`src/rtl/adder_pkg.sv`:
```
// Shared definitions for the nibble accumulator and its 4-bit adder.
// Holds the accumulator FSM encoding and the operand width.
package adder_pkg;

    localparam int NIBBLE_W = 4;

    typedef enum logic [1:0] {
        IDLE = 2'd0,
        ACC  = 2'd1,
        DONE = 2'd2
    } acc_state_t;

endpackage

```
`src/rtl/Adder_4bit.sv`:
```
// Purely combinational 4-bit ripple-carry adder with no carry-in.
// Each bit is a full adder fed by the carry of the bit below it.
module Adder_4bit
    import adder_pkg::*;
(
    input  logic [NIBBLE_W-1:0] A,
    input  logic [NIBBLE_W-1:0] B,
    output logic [NIBBLE_W-1:0] Sum,
    output logic                Cout
);

    logic [NIBBLE_W:0] carry;

    always_comb begin
        carry = '0;
        Sum   = '0;
        for (int i = 0; i < NIBBLE_W; i++) begin
            Sum[i]       = A[i] ^ B[i] ^ carry[i];
            carry[i + 1] = (A[i] & B[i]) | (carry[i] & (A[i] ^ B[i]));
        end
        Cout = carry[NIBBLE_W];
    end

endmodule

```
`src/rtl/nibble_accumulator.sv`:
```
// Sums a burst of N_OPS nibbles through Adder_4bit, counting carry-outs to
// widen the total, and hands the result off on a valid/ready handshake.
module nibble_accumulator
    import adder_pkg::*;
#(
    parameter  int N_OPS   = 4,
    localparam int CARRY_W = $clog2(N_OPS),
    localparam int RES_W   = NIBBLE_W + CARRY_W
) (
    input  logic                clk,
    input  logic                rst,
    input  logic                start,
    input  logic                in_valid,
    input  logic [NIBBLE_W-1:0] in_data,
    output logic                in_ready,
    output logic                out_valid,
    input  logic                out_ready,
    output logic [RES_W-1:0]    result,
    output logic                busy
);

    acc_state_t           state;
    acc_state_t           state_next;
    logic [NIBBLE_W-1:0]  acc;
    logic [CARRY_W-1:0]   carry_cnt;
    logic [CARRY_W-1:0]   op_cnt;
    logic [NIBBLE_W-1:0]  sum;
    logic                 cout;
    logic                 accept;
    logic                 last_op;

    Adder_4bit u_adder (
        .A    (acc),
        .B    (in_data),
        .Sum  (sum),
        .Cout (cout)
    );

    assign accept  = in_valid && in_ready;
    assign last_op = (op_cnt == CARRY_W'(N_OPS - 1));
    assign result  = {carry_cnt, acc};

    always_ff @(posedge clk) begin
        if (rst) begin
            state <= IDLE;
        end else begin
            state <= state_next;
        end
    end

    always_comb begin
        state_next = state;
        case (state)
            IDLE:    if (start) state_next = ACC;
            ACC:     if (accept && last_op) state_next = DONE;
            DONE:    if (out_ready) state_next = IDLE;
            default: state_next = IDLE;
        endcase
    end

    always_comb begin
        in_ready  = 1'b0;
        out_valid = 1'b0;
        busy      = 1'b0;
        case (state)
            ACC: begin
                in_ready = 1'b1;
                busy     = 1'b1;
            end
            DONE: begin
                out_valid = 1'b1;
                busy      = 1'b1;
            end
            default: ;
        endcase
    end

    // The sum registers keep their value through IDLE so the last result
    // remains readable until the next start clears them.
    always_ff @(posedge clk) begin
        if (rst) begin
            acc       <= '0;
            carry_cnt <= '0;
            op_cnt    <= '0;
        end else if (state == IDLE && start) begin
            acc       <= '0;
            carry_cnt <= '0;
            op_cnt    <= '0;
        end else if (accept) begin
            acc       <= sum;
            carry_cnt <= carry_cnt + CARRY_W'(cout);
            op_cnt    <= op_cnt + CARRY_W'(1);
        end
    end

endmodule

```
`config.mk`:
```
export PLATFORM = ihp-sg13g2
export DESIGN_NAME = nibble_accumulator
export DESIGN_NICKNAME = d
export VERILOG_FILES = /design/src/rtl/adder_pkg.sv /design/src/rtl/Adder_4bit.sv /design/src/rtl/nibble_accumulator.sv
export SDC_FILE = /design/constraint.sdc
export NUM_CORES = 1
export LEC_CHECK = 0
export ABC_AREA = 1
export BUFFER_PORTS_ARGS = -buffer_cell sg13g2_buf_4
export CAP_MARGIN = 20
export CORE_AREA = 18 18 81 84
export CTS_CLUSTER_DIAMETER = 200
export DETAILED_ROUTE_END_ITERATION = 6
export DIE_AREA = 0 0 99 102
export PLACE_DENSITY_LB_ADDON = 0.3
export SLEW_MARGIN = 5
export SYNTH_ARGS = -nofsm -noshare
export SYNTH_HDL_FRONTEND = slang
export SYNTH_SLANG_ARGS = --single-unit
```
`constraint.sdc`:
```
create_clock -name clk -period 0.9 [get_ports clk]
set_input_delay 0.18 -clock clk [delete_from_list [all_inputs] [get_ports clk]]
set_output_delay 0.18 -clock clk [all_outputs]
set_load 0.02 [all_outputs]
```
== Word level (Yosys, flattened, before mapping) ==
Cells that the tools add are included.

* Word-level logic and storage cells: 43
* Memory bits (read-only): 0
* Memories kept: 0
* Flip-flop bits (word level): 10
* Bits in latches: 0
* RAM bits: 0

* Reductions and logical operators: 7
* Add/subtract/negate cells: 2
* Shift operators: 0
* Order comparisons: 0
* Divide/modulo/power cells: 0
* Mux-type cells: 7
* Eq/ne operators: 6
* Bitwise operators: 17
* $mul: 0

{| class="wikitable"
|+ Operators by type and width
! operator !! count
|-
| bitwise AND 1 bit || 7
|-
| XOR 1 bit || 7
|-
| 2-to-1 mux 2 bit || 3
|-
| != test 2 bit (second input constant) || 3
|-
| case mux 2 bit (3 select lines) || 1
|-
| == test 2 bit (second input constant) || 2
|-
| OR reduction 2 bit || 2
|-
| logical AND 1 bit || 3
|-
| 2-to-1 mux 1 bit || 3
|-
| bitwise OR 1 bit || 3
|-
| AND reduction 3 bit || 1
|-
| adder 2 x 1 -> 2 bit || 1
|-
| adder 2 x 1 -> 2 bit (second input constant) || 1
|-
| == test 2 x 1 -> 1 bit (second input constant) || 1
|-
| zero test 2 bit || 1
|}

== Longest topological paths before layout ==
Gate-level depths: netlist of run 1.

* Word-level depth: 8
* Mapped depth: 9
* Gate-level depth less buffers: 9

== Modules after synthesis ==
Synthesis of run 1 repeated with hierarchy kept, for this count alone.

* Cells, all modules: 76
* Area, all modules: 1081.4 um2

{| class="wikitable"
|+ Modules (own cells, without submodules)
! module !! cells an instance !! instances !! area an instance (um2)
|-
| nibble_accumulator || 56 || 1 || 881.8
|-
| Adder_4bit || 20 || 1 || 199.6
|}

== Worst setup path before layout of run 1 ==
Ideal clock, no wire load.

* Path type: register -> register
* From: register acc[0]
* To: register carry_cnt[1]
* Slack: -42 ps
* Data arrival time: 822 ps
* Period minus slack after synthesis: 942 ps
* Stages on the path, launching flop included: 10
* Path through: dfrbpq_1 > nand2_2 > o21ai_1 > nand2_1 > nand2_2 > nand2_2 > nand2_2 > nand2_2 > nand2b_2 > nor2b_2

* Word-level cells in the longest chain between the ends: 8

{| class="wikitable"
|+ Ends and longest elaborated chain
! what !! RTL line !! text
|-
| from (decl) || nibble_accumulator.sv:24 || <nowiki>logic [NIBBLE_W-1:0] acc;</nowiki>
|-
| from (signal assigned) || nibble_accumulator.sv:90 || <nowiki>acc <= sum;</nowiki>
|-
| bitwise AND 1 bit (2 in series) || Adder_4bit.sv:19 || <nowiki>carry[i + 1] = (A[i] & B[i]) | (carry[i] & (A[i] ^ B[i]));</nowiki>
|-
| bitwise OR 1 bit || Adder_4bit.sv:19 ||
|-
| bitwise AND 1 bit || Adder_4bit.sv:19 ||
|-
| bitwise OR 1 bit || Adder_4bit.sv:19 ||
|-
| bitwise AND 1 bit || Adder_4bit.sv:19 ||
|-
| bitwise OR 1 bit || Adder_4bit.sv:19 ||
|-
| adder 2 x 1 -> 2 bit || nibble_accumulator.sv:91 || <nowiki>carry_cnt <= carry_cnt + CARRY_W'(cout);</nowiki>
|-
| to (signal assigned) || nibble_accumulator.sv:91 ||
|-
| to (decl) || nibble_accumulator.sv:25 || <nowiki>logic [CARRY_W-1:0] carry_cnt;</nowiki>
|}

No other way between the ends.
A chain may end at the register's enable or synchronous reset.

== Final worst setup path of run 1 ==
* From: register acc[1]
* To: register carry_cnt[1]

* Word-level cells in the longest chain between the ends: 8
* Elaborated cells between the ends (all ways): 9
* Classes of those cells: add/sub (1); bitwise (8)

{| class="wikitable"
|+ Ends and longest elaborated chain
! what !! RTL line
|-
| XOR 1 bit || Adder_4bit.sv:19
|-
| bitwise AND 1 bit || Adder_4bit.sv:19
|-
| bitwise OR 1 bit * || Adder_4bit.sv:19
|-
| bitwise AND 1 bit * || Adder_4bit.sv:19
|-
| bitwise OR 1 bit * || Adder_4bit.sv:19
|-
| bitwise AND 1 bit * || Adder_4bit.sv:19
|-
| bitwise OR 1 bit * || Adder_4bit.sv:19
|-
| adder 2 x 1 -> 2 bit * || nibble_accumulator.sv:91
|}

Mark *: on every way between the ends. The rest lies on a longest branch, timed or not.

==> results of run 1 <==
-- kinds of logic after synthesis --
| family | Yosys count |
|---|---|
| DFF | 10 |
| xor gates and xnor gates | 5 |
| buffers and inverters | 6 |
| other | 1 |
| AOI/OAI and AO/OA | 14 |
| and+or+nand+nor | 31 |
-- cell type report --
| class | count | area (sq um) |
|---|---|---|
| Inverter | 5 | 34.5 |
| Sequential cell | 10 | 494 |
| Multi-Input combinational cell | 50 | 503 |
| Tie cell | 10 | 72.6 |
| Fill cell | 265 | 2510 |
| Timing Repair Buffer | 31 | 365 |
| Clock buffer | 4 | 34.5 |
-- worst register-to-register path, stage by stage (launching register included) --
cell and delay [ns]:
dfrbpq_2 0.21, nor2_2 0.04, o21ai_1 0.11, nand2_1 0.09, nand2_2 0.05, nand2_2 0.06
nand2_2 0.06, nand2_2 0.06, nand2b_2 0.03, nor2b_2 0.09
-- cell usage in the layout (no fill, tap or decap) --
master	netlist	routed
xnor2_1	3	3
nand2_1	7	7
buf_8	0	1
xor2_1	2	2
tiehi	1	10
dfrbpq_1	10	8
nor2_2	1	3
buf_2	0	3
and3_1	1	1
nand3_1	4	4
o21ai_1	5	5
nor2b_2	3	3
nor2_1	3	1
inv_4	0	1
a21oi_1	9	9
nand2_2	6	6
nand2b_2	1	1
nand2b_1	2	2
or2_1	1	1
inv_2	1	1
nor3_1	2	2
dfrbpq_2	0	2
inv_1	4	3
buf_4	1	17
buf_1	0	14
-- flip-flops by register name, indices dropped and copies added, names as in the netlist --
signal     count
acc            4
carry_cnt      2
op_cnt         2
state          2
-- final timing paths --
| path | cells past startpoint | endpoint | from |
|---|---|---|---|
| worst max-delay path | 9 | carry_cnt[1] | acc[1] |
| worst max register to register | 9 | carry_cnt[1] | acc[1] |
| worst min register to register | 2 | op_cnt[1] | op_cnt[1] |
| worst min-delay path | 2 | state[1] | rst |
-- through the flow --
step	TNS [ns]	cell area (sq um)	std cells
after floorplan	0	1100	76
after global placement	-0.0491	1420	101
after detailed placement	-0.0535	1420	101
after CTS	0	1460	105
after global routing	-0.228	1500	110
final	0	1500	110
-- report_power, final --
group,internal (mW),switching (mW)
registers,0.613,0.00626
logic,0.0642,0.0610
clock network,0.0787,0.0924
total,0.756,0.160
-- what timing repair did --
action | 4_1_cts | 5_1_grt
endpoints found under the setup margin | 1 | 9
setup buffers | 1 | 5
gates resized for setup | 1 | 3
pin swaps | 2 | 5
gates cloned | 0 | 0
-- layer usage --
layer	GRT usage, %	vias up
Metal1	-	301
Metal2	6.49	198
Metal3	4.24	6
Metal4	0	0
Metal5	0	-
==> impl_metrics.yaml, run 1 <==
flow_run:
  cap_violations: 0
placement:
  place.gp.congestion: 0.478
  portBuffers: 17
  pre_cts_slack_ns: -0.0447
  hpwlAfterDp_mm: 1.56
setup_path:
  crit_top_cell: "nand2_2"
  required_ns: 0.95
  crit_type: "reg2reg"
  critPathBufInv: 0
  start_kind: "flop"
  cpPeakStageDelay_ns: 0.21
  rrSetupSlack_ns: 0.004
  cp_max_fo: 4
  cp-end-kind: "flop"
  crit_arrival_ns: 0.95
  cp_cell_sequence: "nor2_2, o21ai_1, nand2_1, nand2_2, nand2_2, nand2_2, nand2_2, nand2b_2, nor2b_2"
  cp_top_family: "simple AND/OR/NAND/NOR gates"
  cpMaxStageDelayCell: "dfrbpq_2"
clocking:
  insertion_delay_ns: 0.16
  cts.clk_slew.worst_paths_ns: 0.06
  cts_tree: "built"
  hold_buffers: 0
  cts_buffers: 3
  cts_num_sinks: 10
  max-clock-path-buffers: 2
  cts_htree_levels: 1
  clock-root-buffer: "buf_2"
timing:
  setup_viol: 0
  min_period_over_period_pct: 99.6
  drv_fanout: 0
  hold_violations: 0
  slew_viol_final: 0
  period_needed_ns: 0.896
  tightestPinTransition_ns: 0.152
  whs_ns: 0.153
  rsz0062_at_grt: "yes"
  skew_ns: 0.00562
  fmax_mhz: 1120
  timing.final.ws_setup_ns: 0.00380
  slew_headroom_pct: 93.9
grt:
  grt-ovfl-total: 0
  grt_pass1_wl_mm: 2.87
  antenna_found_initial: 0
  grt_max_degree: 9
  gr-usage-all-layers_pct: 2.63
  grt_pass1_vias: 500
synthesis:
  syn_avg_cell_area_sq_um: 15.5
  yosys-top-cells-count: "dfrbpq_1, a21oi_1, nand2_1"
  synth_mux_area_share_pct: 0
  yosysTopAreaCell: "dfrbpq_1"
  ys_ff_latch: 10
  ys_types: 20
  synth_top_cell_area_share_pct: 47.3
  synth_compound_area_share_pct: 12.3
  synth_area_sq_um: 1040
  yosysMostFrequentCell: "dfrbpq_1"
  yosysSeqAreaShare_pct: 47.3
  ys.flop_type: "dfrbpq_1"
  synth_comb_area_leader: "simple AND/OR/NAND/NOR gates"
  yosysWarnings: 1
  synth_xor_area_share_pct: 7.01
  synth_simple_gate_area_share_pct: 28.5
  ys_top_cells_by_area: "dfrbpq_1, a21oi_1, nand2_2, nand2_1, o21ai_1"
  synth_cells: 67
floorplan:
  die_height_microns: 102
  tapCellCount: 0
  io_pins: 18
  rows: 17
  die_x_microns: 99
  dieArea_sq_um: 10100
  design.core.area_sq_um: 4010
  initial_core_util_pct: 25.8
final_layout:
  drive_gt1_share_pct: 34.5
  nets: 120
  area_delta_synth_final_pct: 45.0
  antenna_cells: 0
  finish.utilization_pct: 37.5
run_status:
  status: "completed"
route:
  ant_nets: 0
  drt_iter0_markers: 20
  maxUsedRoutingLayer: "Metal4"
  wl_mm: 1.92
  firstDrtPassIters: 4
  metal4WireLength_microns: 11
  drc: 0
  dr_wl_metal3_microns: 676
  via_per_inst: 4.59
  wirelength_metal2_mm: 1.23
  dr_total_vias: 505
  routedWlPerCell_microns: 17.4
pwr:
  total_power_mw: 0.915
  vdd_drop_max_uv: 3170
  p_per_area_nw_per_um2: 609
  leakage_nw: 164
worst_hold_path:
  hold_path.class: "in2reg"
(Power assumes the default switching activity.)
==> inputs of run 2 (changes only) <==
--- a/config.mk
+++ b/config.mk
@@ -13,6 +13,7 @@
 export DETAILED_ROUTE_END_ITERATION = 6
 export DIE_AREA = 0 0 99 102
 export PLACE_DENSITY_LB_ADDON = 0.3
+export SETUP_SLACK_MARGIN = 0.3
 export SLEW_MARGIN = 5
 export SYNTH_ARGS = -nofsm -noshare
 export SYNTH_HDL_FRONTEND = slang
==> run 2 against run 1 <==
Against the previous run:
- flip-flop and latch count is the same
- worst hold slack got worse by 0.0038 ns
- sequential share of layout area decreased by 6.9 points
- routed wire length grew 22%
- final area up 29%
- clock-buffer cell count decreased by 1
- critical path depth unchanged
- worst setup slack improved by 0.0041 ns
- largest cell class is now non-clock buffers
==> impl_metrics.yaml, run 2 (same netlist as run 1, synthesis figures left out) <==
floorplan:
  design.core.area_sq_um: 4010
  dieArea_sq_um: 10100
  rows: 17
  io_pins: 18
  die_x_microns: 99
  die_height_microns: 102
  initial_core_util_pct: 25.8
  tapCellCount: 0
timing:
  rsz0062_at_grt: "yes"
  whs_ns: 0.149
  hold_violations: 0
  slew_headroom_pct: 93.6
  skew_ns: 0.00427
  min_period_over_period_pct: 99.1
  fmax_mhz: 1120
  setup_viol: 0
  fin_setup_tns_ns: 0
  tightestPinTransition_ns: 0.160
  period_needed_ns: 0.892
  drv_fanout: 0
  slew_viol_final: 0
clocking:
  insertion_delay_ns: 0.16
  clock-root-buffer: "buf_2"
  cts_buffers: 3
  max-clock-path-buffers: 2
  cts.clk_slew.worst_paths_ns: 0.06
  cts_num_sinks: 10
  cts_tree: "built"
  cts_htree_levels: 1
route:
  wirelength_metal2_mm: 1.54
  ant_nets: 0
  via_per_inst: 4.42
  maxUsedRoutingLayer: "Metal4"
  dr_total_vias: 574
  firstDrtPassIters: 4
  metal4WireLength_microns: 7
  drt_iter0_markers: 20
  drc: 0
  wl_mm: 2.35
  routedWlPerCell_microns: 18.1
  dr_wl_metal3_microns: 802
setup_path:
  start_kind: "flop"
  crit_type: "reg2reg"
  cp-end-kind: "flop"
  crit_arrival_ns: 0.94
  required_ns: 0.95
  cp_max_fo: 4
placement:
  hpwlAfterDp_mm: 1.54
  place.gp.congestion: 0.475
  portBuffers: 17
pwr:
  clock_power_share_pct: 16.4
  swShare_pct: 18.3
  p_per_area_nw_per_um2: 504
  p_seq_share_pct: 63.7
  p_sw_mw: 0.179
  p_int_mw: 0.799
  vdd_drop_max_uv: 3660
  total_power_mw: 0.978
  combPwrFrac_pct: 19.9
  leakage_nw: 149
grt:
  grt_pass1_vias: 563
  grt_pass1_wl_mm: 3.41
  gr-usage-all-layers_pct: 3.21
  grt_max_degree: 8
  grt-ovfl-total: 0
  antenna_found_initial: 0
final_layout:
  final_common_cell: "buf_1"
  fill_cells: 240
  largest_register_ffs: 4
  drive_gt1_share_pct: 45.4
  nets: 141
  area_delta_synth_final_pct: 87.2
  finish.utilization_pct: 48.4
  antenna_cells: 0
  regMostFlops: "acc"
  final_cell_mix: "buf_1, tiehi, buf_8"
flow_run:
  cap_violations: 0
run_status:
  status: "completed"
worst_hold_path:
  hold_path.class: "in2reg"
run 2: cell types whose count changed in the layout (fill, tap and decap cells not counted), moves of 4 or more:
cell,before,now
buf_16,0,4
buf_1,14,23
buf_2,3,9
dfrbpq_1,8,3
buf_4,17,9
dfrbpq_2,2,7
buf_8,1,10
run 2: power by group through the flow:
stage	combinational (mW)	sequential (mW)	clock [mW]
2_1_floorplan	0.0602	0.635	0
3_3_place_gp	0.115	0.632	0
3_5_place_dp	0.117	0.632	0
4_1_cts	0.165	0.622	0.166
5_1_grt	0.209	0.623	0.173
6_report	0.195	0.623	0.160
run 2: layout make-up:
type                    count  area, sq um  area share, %
repair buffers             52          769           39.7
multi-input cells          50          528           27.2
flip-flops and latches     10          503           25.9
tie cells                  10         72.6           3.74
inverters                   5         39.9           2.06
clock buffers               3         27.2           1.40
run 2: path summary, 6_finish.rpt:
path / from / to / slack [ns] / cells after the start
max: acc[1] / carry_cnt[1] / 0.008 / 9
min reg2reg: op_cnt[1] / op_cnt[1] / 0.31 / 2
max reg2reg: acc[1] / carry_cnt[1] / 0.008 / 9
min: rst / state[0] / 0.15 / 2
run 2: worst max-delay path, stage by stage (launching register included):
cell	delay, ns
dfrbpq_2	0.21
nor2_2	0.04
o21ai_1	0.11
nand2_1	0.10
nand2_2	0.05
nand2_2	0.05
nand2_2	0.05
nand2_2	0.06
nand2b_2	0.03
nor2b_2	0.09
run 2: metrics by stage:
stage	instances	setup WS [ns]	cell area [sq um]
global route	130	-0.0760	1940
floorplan	76	0.0131	1130
detailed placement	100	-0.0364	1430
CTS	121	0.0111	1770
global placement	100	-0.00574	1430
finish	130	0.00795	1940
run 2: metal layers:
layer	up-vias	global-route usage, %
Metal5	-	0
Metal2	229	8.65
Metal1	343	-
Metal3	2	4.61
Metal4	0	0
run 2: timing repair:
action                                  CTS  global route
pin swaps                                 6             6
endpoints found under the setup margin   19            19
gates resized for setup                  22            11
hold buffers                              0             0
setup buffers                            18             9
==> inputs of run 3 (changes only) <==
--- a/config.mk
+++ b/config.mk
@@ -5,7 +5,6 @@
 export SDC_FILE = /design/constraint.sdc
 export NUM_CORES = 1
 export LEC_CHECK = 0
-export ABC_AREA = 1
 export BUFFER_PORTS_ARGS = -buffer_cell sg13g2_buf_4
 export CAP_MARGIN = 20
 export CORE_AREA = 18 18 81 84
==> run 3 against run 2 <==
Against the previous run:
- global-route usage rose by 0.28 points
- total power grew 1.1%
- critical path type unchanged
- worst setup slack worse by 0.10 ns
- register-to-register slack got worse by 0.10 ns
- largest cell class unchanged
- sequential power down 0.8%
- the run now ends with setup timing unresolved
- non-clock buffer count is 4 lower
- core utilization rose by 1.7 points
- first-iteration DRC count grew 70%
- critical endpoint unchanged
- synthesized area up 1.1%
- maximum frequency decreased by 10%
- critical path depth fell by 3
- via count up 4.5%
==> impl_metrics.yaml, run 3 <==
route:
  firstDrtPassIters: 4
  wl_mm: 2.46
  drt_iter0_markers: 34
  dr_total_vias: 600
  ant_nets: 0
  via_per_inst: 4.76
  routedWlPerCell_microns: 19.5
  drc: 0
synthesis:
  synth_cells: 67
  yosysMostFrequentCell: "nor2_1"
  syn_avg_cell_area_sq_um: 15.6
  yosysWarnings: 1
  ys_ff_latch: 10
  yosysSeqAreaShare_pct: 46.8
  yosys-top-cells-count: "nor2_1, dfrbpq_1, o21ai_1"
  synth_top_cell_area_share_pct: 46.8
  ys_top_cells_by_area: "dfrbpq_1, nor2_1, xor2_1, o21ai_1, mux2_1"
  ys.flop_type: "dfrbpq_1"
  synth_area_sq_um: 1050
  ys_types: 26
  yosysTopAreaCell: "dfrbpq_1"
final_layout:
  drive_gt1_share_pct: 47.6
  nets: 136
  fill_cells: 243
  antenna_cells: 0
  final_cell_mix: "buf_8, buf_2, buf_1"
  area_delta_synth_final_pct: 91.7
  largest_register_ffs: 4
  finish.utilization_pct: 50.0
  instances_no_fill: 126
  final_common_cell: "buf_8"
  regMostFlops: "acc"
timing:
  tightestPinTransition_ns: 0.150
  fmax_mhz: 1000
  slew_headroom_pct: 94.0
  rsz0062_at_grt: "yes"
  min_period_over_period_pct: 111
  slew_viol_final: 0
  hold_violations: 0
  skew_ns: 0.00670
  drv_fanout: 0
  timing.final.ws_setup_ns: -0.0966
  period_needed_ns: 0.997
  setup_viol: 5
pwr:
  p_sw_mw: 0.175
  clock_power_share_pct: 17.8
  p_seq_share_pct: 62.5
  vdd_drop_max_uv: 3990
  p_int_mw: 0.813
  p_per_area_nw_per_um2: 493
  swShare_pct: 17.7
  combPwrFrac_pct: 19.7
  leakage_nw: 145
setup_path:
  required_ns: 0.95
  cp-end-kind: "flop"
  crit_arrival_ns: 1.05
  crit_type: "reg2reg"
  start_kind: "flop"
  cp_max_fo: 4
clocking:
  clock-root-buffer: "buf_2"
  cts_buffers: 3
  cts.clk_slew.worst_paths_ns: 0.06
  max-clock-path-buffers: 2
  cts_tree: "built"
  cts_htree_levels: 1
  insertion_delay_ns: 0.17
  hold_buffers: 0
  cts_num_sinks: 10
floorplan:
  die_height_microns: 102
  rows: 17
  dieArea_sq_um: 10100
  initial_core_util_pct: 26.1
  tapCellCount: 0
  die_x_microns: 99
  design.core.area_sq_um: 4010
  io_pins: 18
grt:
  grt_pass1_wl_mm: 3.72
  gr-usage-all-layers_pct: 3.49
  grt_max_degree: 7
  grt_pass1_vias: 594
  grt-ovfl-total: 0
  antenna_found_initial: 0
placement:
  dp.cells: 107
  pre_cts_slack_ns: -0.153
  portBuffers: 17
  hpwlAfterDp_mm: 1.73
  place.gp.congestion: 0.501
run_status:
  violations: "setup timing"
  status: "complete, but fails checks"
worst_hold_path:
  hold_path.class: "in2reg"
flow_run:
  cap_violations: 0
-- run 3: logic make-up (layout without fill, tap and decap cells) --
family / Yosys count / count (layout) / synth area share [%]
xor gates and xnor gates: 6 / 6 / 8.32
and+or+nand+nor: 30 / 30 / 24.8
buffers and inverters: 5 / 55 / 3.12
muxes: 2 / 2 / 3.47
DFF: 10 / 10 / 46.8
AOI/OAI and AO/OA: 13 / 13 / 12.8
other: 1 / 10 / 0.693
-- run 3: power by group through the flow --
stage	clock network [mW]	logic, mW	registers [mW]
after global placement	0	0.113	0.626
after floorplan	0	0.0505	0.631
after detailed placement	0	0.114	0.627
after CTS	0.186	0.163	0.617
after global routing	0.200	0.208	0.617
final	0.176	0.195	0.618
-- run 3: critical path, cell delays in order, from the launching register on --
cell and delay, ns:
dfrbpq_2 0.21, a22oi_1 0.09, o21ai_1 0.17, a221oi_1 0.10
buf_2 0.11, or3_1 0.15, a21oi_2 0.07
-- run 3: cell type report --
type | count | area, sq um | area share [%]
repair buffers | 48 | 815 | 40.6
multi-input cells | 51 | 568 | 28.3
flip-flops and latches | 10 | 501 | 25.0
tie cells | 10 | 72.6 | 3.62
clock buffers | 4 | 34.5 | 1.72
inverters | 3 | 16.3 | 0.814
-- run 3: repair_timing --
action / 4_1_cts / 5_1_grt
setup endpoints to repair: 19 / 19
setup buffers: 9 / 6
pin swaps: 12 / 8
gates resized for setup: 38 / 14
-- run 3: stage by stage --
step / power [mW] / TNS, ns / hold slack (ns) / cell area (sq um)
2_1_floorplan: 0.682 / -0.302 / 0.233 / 1130
3_3_place_gp: 0.740 / -0.370 / 0.319 / 1480
3_5_place_dp: 0.741 / -0.516 / 0.325 / 1480
4_1_cts: 0.966 / -0.258 / 0.147 / 1850
5_1_grt: 1.03 / -0.866 / 0.133 / 2010
6_report: 0.989 / -0.377 / 0.147 / 2010
-- run 3: final timing paths --
path	from	slack, ns	to	depth (start not counted)
max	acc[1]	-0.1	carry_cnt[1]	6
min	rst	0.15	state[0]	2
max reg2reg	acc[1]	-0.1	carry_cnt[1]	6
min reg2reg	op_cnt[1]	0.35	state[1]	2
-- run 3: layer usage --
metal | vias up | global-route usage (%) | routed length (microns)
Metal5 | - | 0 | 0
Metal4 | 0 | 0 | 3
Metal3 | 2 | 4.50 | 785
Metal2 | 254 | 10.1 | 1670
Metal1 | 344 | - | -
